`src/rtl/alu_share_arbiter.sv`:
```
// Two-port arbiter in front of one combinational EX-stage ALU. The winning result
// is captured in a single-entry response register tagged with the winner's port id.
module alu_share_arbiter #(
  parameter int WIDTH        = 32,
  parameter bit FIXED_PRIO   = 1'b0,
  parameter int STARVE_LIMIT = 8
) (
  input  logic             clk,
  input  logic             rst_n,
  input  logic             req0_valid,
  output logic             req0_ready,
  input  logic [WIDTH-1:0] req0_a,
  input  logic [WIDTH-1:0] req0_b,
  input  logic [2:0]       req0_ctrl,
  input  logic             req1_valid,
  output logic             req1_ready,
  input  logic [WIDTH-1:0] req1_a,
  input  logic [WIDTH-1:0] req1_b,
  input  logic [2:0]       req1_ctrl,
  output logic [WIDTH-1:0] alu_a,
  output logic [WIDTH-1:0] alu_b,
  output logic [2:0]       alu_ctrl,
  input  logic [WIDTH-1:0] alu_result,
  input  logic             alu_zero,
  output logic             rsp_valid,
  input  logic             rsp_ready,
  output logic             rsp_id,
  output logic [WIDTH-1:0] rsp_data,
  output logic             rsp_zero,
  output logic             rsp_err
);
  localparam logic [7:0] STARVE_MAX = 8'(STARVE_LIMIT);

  logic       can_issue, pick1, gnt0, gnt1;
  logic       rr_ptr;
  logic [7:0] starve_cnt;

  // rst_n gates the grant so no ready escapes while reset is held
  assign can_issue = rst_n && (!rsp_valid || rsp_ready);
  assign pick1     = FIXED_PRIO ? (starve_cnt == STARVE_MAX) : rr_ptr;
  assign gnt1      = can_issue && req1_valid && (!req0_valid || pick1);
  assign gnt0      = can_issue && req0_valid && !gnt1;

  assign req0_ready = gnt0;
  assign req1_ready = gnt1;

  // Port 0 fields are the idle default; harmless since nothing is captured
  assign alu_a    = gnt1 ? req1_a    : req0_a;
  assign alu_b    = gnt1 ? req1_b    : req0_b;
  assign alu_ctrl = gnt1 ? req1_ctrl : req0_ctrl;

  always_ff @(posedge clk or negedge rst_n) begin
    if (!rst_n) begin
      rsp_valid  <= 1'b0;
      rsp_id     <= 1'b0;
      rsp_data   <= '0;
      rsp_zero   <= 1'b0;
      rsp_err    <= 1'b0;
      rr_ptr     <= 1'b0;
      starve_cnt <= '0;
    end else begin
      if (gnt0 || gnt1) begin
        rsp_valid <= 1'b1;
        rsp_id    <= gnt1;
        rsp_data  <= alu_result;
        rsp_zero  <= alu_zero;
        rsp_err   <= alu_ctrl inside {3'd3, 3'd4, 3'd5};
        rr_ptr    <= gnt0;
      end else if (rsp_ready) begin
        rsp_valid <= 1'b0;
      end
      if (!req1_valid || gnt1)
        starve_cnt <= '0;
      else if (starve_cnt != STARVE_MAX)
        starve_cnt <= starve_cnt + 8'd1;
    end
  end
endmodule

```
`config.mk`:
```
export PLATFORM = asap7
export DESIGN_NAME = alu_share_arbiter
export DESIGN_NICKNAME = d
export VERILOG_FILES = /design/src/rtl/alu_share_arbiter.sv
export SDC_FILE = /design/constraint.sdc
export NUM_CORES = 1
export LEC_CHECK = 0
export ABC_CLOCK_PERIOD_IN_PS = 1111
export BUFFER_PORTS_ARGS = -buffer_cell BUFx4_ASAP7_75t_R
export CAP_MARGIN = 20
export CORE_ASPECT_RATIO = 1.5
export CORE_MARGIN = 1.5
export CORE_UTILIZATION = 38
export CORNER = WC
export CTS_CLUSTER_SIZE = 25
export DETAILED_ROUTE_END_ITERATION = 10
export GPL_ROUTABILITY_DRIVEN = 1
export GPL_TIMING_DRIVEN = 1
export PLACE_DENSITY = 0.91
export SETUP_SLACK_MARGIN = 15.0
export SYNTH_ARGS = -nofsm -noshare
export SYNTH_HDL_FRONTEND = slang
export SYNTH_SLANG_ARGS = --single-unit
export TNS_END_PERCENT = 100
```
`constraint.sdc`:
```
# times in ps, capacitances in fF
create_clock -name clk -period 1111 [get_ports clk]
set_input_delay 55.55 -clock clk [delete_from_list [all_inputs] [get_ports clk]]
set_output_delay 55.55 -clock clk [all_outputs]
set_load 1 [all_outputs]
```
; Word-level counts from Yosys, hierarchy flattened
; Cells that the tools add are included.
[word_totals]
word_cells = 27
mem_bits_ro = 0
latchBits = 0
memories = 0
mem_bits_rw = 0
regBits = 37
[classes]
bitwise_logic = 0
n_reduce_logical = 13
addsub = 0
eq_ne = 3
shift = 0
order_cmp = 0
n_div = 0
n_mux = 5
n_mul = 0
[ops]
columns = op, count
row1 = two-way mux 32 bit, 2
row2 = == test 3 bit (second input constant), 2
row3 = logical AND 1 bit, 5
row4 = == test 3 x 2 -> 1 bit (second input constant), 1
row5 = zero test 1 bit, 3
row6 = logical OR 1 bit, 3
row7 = two-way mux 3 bit, 1
row8 = nonzero test 3 bit, 1
row9 = two-way mux 1 bit, 2
row10 = nonzero test 2 bit, 1

; Longest topological paths before layout
; Gate-level depths: netlist (run 1).
[logic_depth]
ltp_word = 9
ltp_mapped = 6
mapped_depth_nobuf = 5

; Worst setup path after synthesis (run 1)
; Ideal clock, no wire load.
[synth_path]
path_type = reg2out
startpoint = register rsp_valid
endpoint = output alu_a[10]
path_stages_with_launch = 7
arrival_time_ps = 336.6
setup_slack_ps = 718.9
path_buffers = 1
required_ps = 1055.4
path_cell_list = DFFASRHQNx1 OA21x2 NAND3x2 INVx3 BUFx3 AND2x2 AO21x1
[synth_via]
elab_chain_cells = 6
[synth_rtl]
columns = item, line_no
row1 = "start, declared", 25  ; output logic rsp_valid,
row2 = "start signal, assigned", 54  ; rsp_valid <= 1'b0;
row3 = "start signal, assigned", 63  ; rsp_valid <= 1'b1;
row4 = "start signal, assigned", 70  ; rsp_valid <= 1'b0;
row5 = zero test 1 bit, 39  ; assign can_issue = rst_n && (!rsp_valid || rsp_ready);
row6 = logical OR 1 bit, 39
row7 = logical AND 1 bit, 39
row8 = logical AND 1 bit (2 in series), 41  ; assign gnt1 = can_issue && req1_valid && (!req0_valid || pick1);
row9 = two-way mux 32 bit, 48  ; assign alu_a = gnt1 ? req1_a : req0_a;
row10 = "end, declared", 20  ; output logic [WIDTH-1:0] alu_a,
; No other way between the ends.

; Worst setup path after layout (run 1)
[layout_path]
startpoint = register rsp_valid
endpoint = output alu_a[3]
; The elaborated chain is that of the path after synthesis.

==> out/metrics.csv, run 1 <==
metric,value,unit
antenna cell count,0,
CP bufs+invs,2,
Sw Share,28.4,%
Die X,11.1,microns
clock share of power,16.4,%
Seq pwr share,29.6,%
routing usage on M2,16.2,%
Cell Pwr Density,1750,nW/um^2
cell family with the largest share of critical-path delay,buffers and inverters,
Root Driver,BUFx4,
critical path's slowest cell,INVx3,
clock transition at the registers of the reported paths,35,ps
Final GP Congestion,0.641,
internal power,0.0000852,W
fraction of layout cells with a size suffix above 1,64.0,%
Resize count post-CTS,0,
CP arrival,639,ps
Final Power,0.000120,W
first-pass GRT wire length,2.20,mm
P_leak,892,nW
"Hold Vio Cnt, Final",0,
largest net degree at the start of global routing,72,
GR Util M3,19.2,%
WP data required,1055,ps
post-synth top area cell,DFFASRHQNx1,
Unique masters post-synth,20,
Final HPWL DP,1.30,mm
min-delay src,alu_result[8],
critical path launch point type,register,
CP Cell Sequence,OA21x2 > NAND3x2 > INVx3 > AND2x2 > AO21x1 > BUFx4,
WL final,1.47,mm
"Seq/Total Area, Yosys",37.5,%
gr busiest metal,M3,
Comb pwr share,54.1,%
CTS Buf Count,5,
vias in the first global route,4129,
M4 usage,10.8,%
dominant cells by area after synthesis,"DFFASRHQNx1 (38%), AND2x2 (24%), AO21x1 (23%)",
via density per instance,5.78,
Peak VDD IR,0.537,mV
DRC viols,0,
hold crit path type,in2reg,
Die Height,15.2,microns
final setup fails,0,
worst r2r src,rsp_valid$_DFFE_PN0P_,
synthesized netlist cell count,316,
Tcrit/Tclk final,62.5,%
clock sink count,37,
Synth Register Bits,37,
max-slew violation count,0,
Slew HR,20.6,%
"worst slack, placed",480,ps
die area,168,sq um
CTS H-tree depth,2,
post-route ant nets,0,
total of max-cap violations,0,
Fmax achieved,1440,MHz
CORE AREA,95.6,sq um
Placement Rows,44,
final core occ,72.1,%
pin slew with the least headroom to its limit,254,ps
kind of critical path,reg2out,
all-layer global routing usage,10.4,%
GR Overflow Total,0,
via count,4090,
IO Port Bufs,276,
fin crit period,695,ps
Synth Warn #,1,
Fin Setup TNS,0,ps
Nets,791,
CP Launch Point,rsp_valid$_DFFE_PN0P_,
clk buf depth,2,
setup bufs post-CTS,0,
CP max stage delay,121,ps
initial detailed-routing violation count,90,
setup ws final,416,ps
worst-path fanout max,71,
Worst setup EP type,output port,
I/O pin total,277,
fraction of post-synthesis cell area in the top cell type by area,37.5,%
"Cell Area, Synth",37.4,sq um
Starting Density,39.1,%
Clock Skew,4.27,ps
Sw Pwr,0.0000342,W
status,finished clean,
CTS tree,done,
wire per inst,2.07,microns
final-layout fill cell count,532,
worst-skew pair later-pin latency,79,ps
Pre-antenna DRT Iters,3,
average cell area after synthesis,0.118,sq um
RSZ-0062 raised after global routing,no,
Layout Area Growth over Synthesis,84.4,%
[worst register-to-register path: stages (launching register included)]
cell and delay [ps]:
DFFASRHQNx1 108, OA21x2 58, NAND3x2 88, INVx3 126, OR2x6 127, AO21x1 52
[registers in the layout, summed over array words and instances (netlist names)]
signal,count
rsp_data,32
pick1,1
rsp_err,1
rsp_id,1
rsp_valid,1
rsp_zero,1
[power groups by stage]
stage	registers [W]	logic, W	clock network [W]
after global routing	0.0000359	0.0000683	0.0000208
after CTS	0.0000356	0.0000656	0.0000198
after detailed placement	0.0000363	0.0000653	0
after floorplan	0.0000361	0.0000299	0
final	0.0000356	0.0000651	0.0000197
after global placement	0.0000362	0.0000645	0
[cells in the final DEF, fill, tap and decap left out]
cell           n
INVx4          1
AO21x1       100
OA33x2         1
AND5x1         1
INVx3          2
NAND2x1        1
AND2x2       101
AO211x2        1
OR2x6          1
BUFx4        281
NOR2x1         1
INVx1         41
DFFASRHQNx1   37
TIEHIx1       37
NAND3x2        1
BUFx8          1
BUFx2          4
AND4x1         2
OA21x2         3
OAI21x1        3
[per-stage QoR]
step	hold slack, ps	cell area [sq um]	instances
global placement	81.5	68.0	698
floorplan	27.3	39.0	352
finish	12.8	69.0	708
global route	7.76	69.0	708
detailed placement	81.7	68.0	698
CTS	12.0	69.0	708
[area by class of cell]
class                           count  area [sq um]  share of cell area (%)
Inverter                           42          1.87                    2.71
Timing Repair Buffer              280          28.5                    41.3
Tie cell                           37          1.62                    2.35
Tap cell                           88          2.57                    3.72
Sequential cell                    37          14.0                    20.3
Clock inverter                      2         0.160                   0.233
Clock buffer                        6         0.685                   0.994
Multi-Input combinational cell    216          19.6                    28.4
[cell usage after synthesis]
| cell type | n |
|---|---|
| AND2x2 | 101 |
| AO21x1 | 100 |
| INVx1 | 41 |
| DFFASRHQNx1 | 37 |
| BUFx2 | 9 |
| BUFx3 | 6 |
| BUFx6f | 4 |
| OA21x2 | 3 |
| OAI21x1 | 3 |
| AND4x1 | 2 |
| AND5x1 | 1 |
| AO211x2 | 1 |
| BUFx4f | 1 |
| INVx3 | 1 |
| NAND2x1 | 1 |
| NAND3x2 | 1 |
| NOR2x1 | 1 |
| OA33x2 | 1 |
| OR2x6 | 1 |
| TIEHIx1 | 1 |
[logic make-up after synthesis]
logic type / synth area share [%]
compound gates: 26.2
simple gates: 26.2
buf+inv: 10.0
flops: 37.5
other cells: 0.117
[final timing paths]
path	to	slack [ps]	cells past startpoint
max	alu_a[3]	416	6
min	rsp_data[8]$_DFFE_PN0P_	13	2
max reg2reg	rsp_data[16]$_DFFE_PN0P_	545	5
min reg2reg	rsp_id$_DFFE_PN0P_	85	1
max in group asynchronous	rsp_data[5]$_DFFE_PN0P_	1053	2
min in group asynchronous	rsp_data[17]$_DFFE_PN0P_	17	2
[per-layer routing]
| metal | up-vias | routed length [microns] |
|---|---|---|
| M7 | - | 0 |
| M6 | 0 | 0 |
| M5 | 0 | 153 |
| M4 | 138 | 317 |
| M3 | 427 | 612 |
| M2 | 1953 | 384 |
| M1 | 1572 | - |
[repair_timing]
action / 4_1_cts / 5_1_grt
setup endpoints to repair: 0 / 0
hold endpoints to repair: 38 / 0
hold buffers: 2 / 0
Note: power is estimated with default switching activity, not from simulation.
==> inputs of run 2 (changes only) <==
--- a/config.mk
+++ b/config.mk
@@ -5,7 +5,8 @@
 export SDC_FILE = /design/constraint.sdc
 export NUM_CORES = 1
 export LEC_CHECK = 0
-export ABC_CLOCK_PERIOD_IN_PS = 1111
+export ABC_AREA = 1
+export ABC_CLOCK_PERIOD_IN_PS = 660
 export BUFFER_PORTS_ARGS = -buffer_cell BUFx4_ASAP7_75t_R
 export CAP_MARGIN = 20
 export CORE_ASPECT_RATIO = 1.5
@@ -16,7 +17,7 @@
 export DETAILED_ROUTE_END_ITERATION = 10
 export GPL_ROUTABILITY_DRIVEN = 1
 export GPL_TIMING_DRIVEN = 1
-export PLACE_DENSITY = 0.91
+export PLACE_DENSITY = 0.9
 export SETUP_SLACK_MARGIN = 15.0
 export SYNTH_ARGS = -nofsm -noshare
 export SYNTH_HDL_FRONTEND = slang
==> constraint.sdc (replaced) <==
# times in ps, capacitances in fF
create_clock -name clk -period 660 [get_ports clk]
set_input_delay 33 -clock clk [delete_from_list [all_inputs] [get_ports clk]]
set_output_delay 33 -clock clk [all_outputs]
set_load 1 [all_outputs]
==> run 2 against run 1 <==
Wire length up 20%; die area is 3.0% higher; via count increased by 15%; first-iteration DRC count is 74% higher; clock-buffer cell count grew 1; critical path type unchanged; combinational power rose by 80%; core utilization increased by 0.83 points; largest cell class unchanged; non-clock buffer count increased by 40; register-to-register slack lost 370 ps; cell count is 6.9% higher; synthesized area is 3.9% higher; final area increased by 5.5%.
==> out/metrics.csv, run 2 <==
metric,value,unit
first-pass GRT wire length,2.57,mm
most frequent cells in the layout,"BUFx4 (281), AND3x1 (97), AO21x1 (88), INVx1 (44), BUFx2 (40)",
max layer used,M5,
hold path endpoint,rsp_err$_DFFE_PN0P_,
"Seq/Total Area, Yosys",36.1,%
DR WL M4,369,microns
max-slew violation count,0,
reg2reg path depth,6,
hold_buf cts,38,
setup bufs post-CTS,0,
Unique masters post-synth,17,
"Hold Vio Cnt, Final",0,
CP bufs+invs,3,
"Cell Area, Synth",38.9,sq um
Slew HR,27.7,%
critical path's slowest cell,DFFASRHQNx1,
post-route ant nets,0,
P_leak,880,nW
clock sink count,37,
IO Port Bufs,276,
average cell area after synthesis,0.116,sq um
hold crit path type,in2reg,
dominant cells by area after synthesis,"DFFASRHQNx1 (36%), AND3x1 (22%), AO21x1 (20%)",
worst r2r src,rsp_valid$_DFFE_PN0P_,
CP arrival,551,ps
wire per inst,2.33,microns
die area,173,sq um
most common cell in the netlist,AND3x1,
WP data required,627,ps
status,finished clean,
"leading cell type in the layout, fill and taps excluded",BUFx4,
Synth Warn #,1,
CP Cell Sequence,OAI21x1 > INVx3 > BUFx3 > AND3x1 > AO21x1 > BUFx4,
Pre-antenna DRT Iters,4,
via count,4690,
kind of critical path,reg2out,
Placement Rows,45,
Synth Register Bits,37,
Nets,838,
min-delay src,req1_ctrl[2],
Starting Density,39.0,%
DRC viols,0,
Reg-to-Reg End,rsp_zero$_DFFE_PN0P_,
fraction of layout cells with a size suffix above 1,51.7,%
Post-synth ARST share,100,%
fraction of post-synthesis cell area in the top cell type by area,36.1,%
fin crit period,584,ps
CTS Buf Count,5,
all-layer global routing usage,12.0,%
Resize count post-CTS,0,
worst-path fanout max,64,
total of max-cap violations,0,
I/O pin total,277,
largest net degree at the start of global routing,66,
Tcrit/Tclk final,88.5,%
vias in the first global route,4487,
Layout Area Growth over Synthesis,87.2,%
initial detailed-routing violation count,157,
CORE AREA,99.7,sq um
Clock Skew,4.53,ps
synthesized netlist cell count,334,
"worst slack, placed",175,ps
Final HPWL DP,1.41,mm
setup ws final,76.0,ps
antenna cell count,0,
CTS H-tree depth,2,
CP max stage delay,113,ps
Die X,11.3,microns
via density per instance,6.20,
hold depth,4,
critical path launch point type,register,
Final Power,0.000214,W
clk buf depth,2,
RSZ-0062 raised after global routing,no,
pin slew with the least headroom to its limit,231,ps
WL final,1.77,mm
clock transition at the registers of the reported paths,35,ps
Worst setup EP type,output port,
reg2reg setup slack,172,ps
WL M2,540,microns
Die Height,15.4,microns
CTS tree,done,
max FFs per register,32,
Synth top cells by count,"AND3x1 (97), AO21x1 (88), INVx1 (44), DFFASRHQNx1 (37), BUFx3 (21)",
post-synth top area cell,DFFASRHQNx1,
Final GP Congestion,0.545,
Fmax achieved,1710,MHz
M3 wire len,744,microns
Biggest register,rsp_data,
Peak VDD IR,0.906,mV
most common flop cell mapped by yosys,DFFASRHQNx1,
worst-skew pair later-pin latency,81,ps
final setup fails,0,
Fin Setup TNS,0,ps
GR Overflow Total,0,
Cell Pwr Density,2940,nW/um^2
Root Driver,BUFx4,
cell family with the largest share of critical-path delay,buffers and inverters,
-- run 2: changes by cell type in the layout (fill, tap and decap cells not counted), sizes merged, moves of 3 or more --
cell   delta
AND3     +97
OA21      -3
BUF      +41
AND2    -101
INV       +4
OAI21    +12
-- run 2: where the power goes --
group / total [W] / switching (W) / internal, W
clock: 0.0000388 / 0.0000184 / 0.0000204
sequential: 0.0000588 / 0.00000348 / 0.0000552
combinational: 0.000117 / 0.0000442 / 0.0000716
-- run 2: layout make-up --
type | instances | area [sq um]
clock buffer | 7 | 0.889
clock inverter | 1 | 0.102
fill | 458 | 26.9
inverter | 47 | 2.11
multi-input combinational | 218 | 19.9
sequential | 37 | 14.0
tap | 90 | 2.62
tie | 37 | 1.62
timing repair buffer | 320 | 31.6
-- run 2: per-layer routing --
layer	global-route usage (%)	up-vias
M4	8.23	95
M3	22.4	501
M5	4.86	0
M1	-	1763
M7	0	-
M6	0	0
M2	23.6	2331
-- run 2: metrics by stage --
| step | area [sq um] | utilization (%) | hold slack, ps | std cells |
|---|---|---|---|---|
| after floorplan | 40.4 | - | 4.75 | 370 |
| after global placement | 69.0 | 69.2 | 46.0 | 711 |
| after detailed placement | 69.0 | 69.2 | 46.1 | 711 |
| after CTS | 72.8 | 73.0 | 0.123 | 757 |
| after global routing | 72.8 | 73.0 | 0.996 | 757 |
| final | 72.8 | 73.0 | 1.08 | 757 |
-- run 2: worst max-delay path by stage --
stage                                startpoint                       to  slack (ps)  cells past startpoint
after floorplan           rsp_valid$_DFFE_PN0P_  rsp_data[3]$_DFFE_PN0P_         264                      7
after global placement    rsp_valid$_DFFE_PN0P_                alu_b[18]         180                      6
after detailed placement  rsp_valid$_DFFE_PN0P_                 alu_b[4]         175                      6
after CTS                 rsp_valid$_DFFE_PN0P_                 alu_b[4]          82                      6
after global routing      rsp_valid$_DFFE_PN0P_                 alu_b[2]          52                      6
final                     rsp_valid$_DFFE_PN0P_                 alu_b[8]          76                      6
-- run 2: kinds of logic after synthesis --
family	share of synthesized area (%)
compound gates	28.1
flops	36.1
other cells	0.113
simple gates	23.0
buf+inv	12.7
-- run 2: worst min-delay path: stages --
cell	delay, ps
BUFx4	29
OAI21x1	14
AOI21x1	18
OAI21x1	14
==> inputs of run 3 (changes only) <==
--- a/config.mk
+++ b/config.mk
@@ -17,7 +17,7 @@
 export DETAILED_ROUTE_END_ITERATION = 10
 export GPL_ROUTABILITY_DRIVEN = 1
 export GPL_TIMING_DRIVEN = 1
-export PLACE_DENSITY = 0.9
+export PLACE_DENSITY = 0.79
 export SETUP_SLACK_MARGIN = 15.0
 export SYNTH_ARGS = -nofsm -noshare
 export SYNTH_HDL_FRONTEND = slang
==> constraint.sdc (replaced) <==
# times in ps, capacitances in fF
create_clock -name clk -period 660 [get_ports clk]
set_input_delay 33 -clock clk [delete_from_list [all_inputs] [get_ports clk]]
set_output_delay 33 -clock clk [all_outputs]
set_load 2 [all_outputs]
==> run 3 against run 2 <==
Via count decreased by 2.6%; first-iteration DRC count is 5.7% lower; sequential share of layout area about the same; core utilization decreased by 0.15 points; register-to-register slack got worse by 47 ps; flip-flop and latch count unchanged; worst hold slack gained 7.7 ps; die area unchanged; critical endpoint is now alu_a[2]; largest power group unchanged.
==> out/metrics.csv, run 3 (same netlist as run 2, synthesis figures left out) <==
metric,value,unit
reg2reg path depth,6,
final setup fails,0,
cell family with the largest share of critical-path delay,buffers and inverters,
WHS,8.74,ps
clock share of power,16.1,%
post-route ant nets,0,
Slew HR,28.7,%
final-layout fill cell count,543,
critical path launch point type,register,
Sw Pwr,0.0000720,W
first-pass GRT wire length,2.37,mm
worst-skew pair later-pin latency,81,ps
fraction of layout cells with a size suffix above 1,51.7,%
die area,173,sq um
status,finished clean,
largest net degree at the start of global routing,66,
"leading cell type in the layout, fill and taps excluded",BUFx4,
Seq pwr share,27.0,%
Root Driver,BUFx4,
max-slew violation count,0,
Final HPWL DP,1.31,mm
Peak VDD IR,1.09,mV
CTS Buf Count,5,
Reg-to-Reg End,rsp_data[3]$_DFFE_PN0P_,
CTS H-tree depth,2,
Setup crit end,alu_a[2],
Nets,838,
wire per inst,2.15,microns
reg2reg setup slack,125,ps
Layout Area Growth over Synthesis,86.9,%
Worst setup EP type,output port,
internal power,0.000144,W
clock sink count,37,
vias in the first global route,4441,
Placement Rows,45,
kind of critical path,reg2out,
RSZ-0062 raised after global routing,no,
CORE AREA,99.7,sq um
Final Power,0.000216,W
CP Launch Point,rsp_valid$_DFFE_PN0P_,
Clock Skew,5.43,ps
CTS tree,done,
WL final,1.62,mm
P_leak,876,nW
pin slew with the least headroom to its limit,228,ps
GR Overflow Total,0,
Starting Density,39.0,%
"Hold Vio Cnt, Final",0,
antenna cell count,0,
most frequent cells in the layout,"BUFx4 (281), AND3x1 (97), AO21x1 (88), INVx1 (44), BUFx2 (40)",
via count,4566,
Die X,11.3,microns
initial detailed-routing violation count,148,
Final GP Congestion,0.578,
Die Height,15.4,microns
clk buf depth,2,
CP Cell Sequence,OAI21x1 > INVx4 > NAND2x2 > BUFx5 > AO21x1 > BUFx4,
DR WL M4,336,microns
CP max stage delay,114,ps
M3 wire len,661,microns
Comb pwr share,57.0,%
worst r2r src,rsp_valid$_DFFE_PN0P_,
WL M2,495,microns
Cell Pwr Density,2980,nW/um^2
WP data required,627,ps
clock transition at the registers of the reported paths,36,ps
Fmax achieved,1610,MHz
Pre-antenna DRT Iters,4,
critical path's slowest cell,DFFASRHQNx1,
Fin Setup TNS,0,ps
Biggest register,rsp_data,
total of max-cap violations,0,
fin crit period,621,ps
all-layer global routing usage,10.9,%
CP arrival,588,ps
via density per instance,6.03,
DRC viols,0,
IO Port Bufs,276,
Sw Share,33.2,%
hold crit path type,in2async,
worst-path fanout max,36,
max FFs per register,32,
Tcrit/Tclk final,94.1,%
critical path depth,6,
CP bufs+invs,3,
I/O pin total,277,
run 3: final cells by class:
cell class              instances  area (sq um)  share of cell area, %
clock inverters                 2         0.146                  0.201
multi-input cells             218          19.9                   27.3
inverters                      47          2.13                   2.93
flip-flops and latches         37          14.0                   19.3
tie cells                      37          1.62                   2.23
repair buffers                320          31.5                   43.4
well taps                      90          2.62                   3.61
clock buffers                   6         0.714                  0.984
run 3: worst min path at each step:
| stage | slack, ps | end | from |
|---|---|---|---|
| after floorplan | 5 | pick1$_DFFE_PN0P_ | rst_n |
| after global placement | 43 | rsp_data[0]$_DFFE_PN0P_ | rst_n |
| after detailed placement | 43 | rsp_data[1]$_DFFE_PN0P_ | rst_n |
| after CTS | 8 | rsp_data[25]$_DFFE_PN0P_ | rst_n |
| after global routing | 6 | rsp_data[0]$_DFFE_PN0P_ | rst_n |
| final | 9 | rsp_data[1]$_DFFE_PN0P_ | rst_n |
run 3: per-stage QoR:
step | cells | cell area (sq um) | setup slack, ps | util, %
global placement | 710 | 68.9 | 127 | 69.1
CTS | 757 | 72.6 | 25.1 | 72.8
detailed placement | 710 | 68.9 | 120 | 69.1
floorplan | 370 | 40.4 | 263 | -
global route | 757 | 72.6 | 15.4 | 72.8
finish | 757 | 72.6 | 38.7 | 72.8
run 3: power by group through the flow:
stage                     combinational [W]  sequential (W)   clock, W
final                              0.000123       0.0000584  0.0000347
after floorplan                   0.0000621       0.0000591          0
after detailed placement           0.000120       0.0000596          0
after CTS                          0.000124       0.0000584  0.0000349
after global routing               0.000129       0.0000588  0.0000366
after global placement             0.000119       0.0000595          0
run 3: metal layers:
metal  vias up  track usage [%]  part of all wire (%)
M5           0             4.82                   8.1
M2        2266             21.2                    30
M7           -                0                     0
M3         429             19.7                    41
M1        1763                -                     -
M4         108             8.51                    21
M6           0                0                     0
run 3: worst register-to-register path: stages (launching register included):
cell and delay, ps:
DFFASRHQNx1 114, OAI21x1 81, INVx4 65, NAND2x2 70, BUFx5 88, AND3x1 66
AO21x2 27
run 3: timing repair:
action	CTS	global route
hold buffers	39	0
gates resized for setup	0	2
hold endpoints to repair	45	0
setup buffers	0	0
endpoints found under the setup margin	0	47
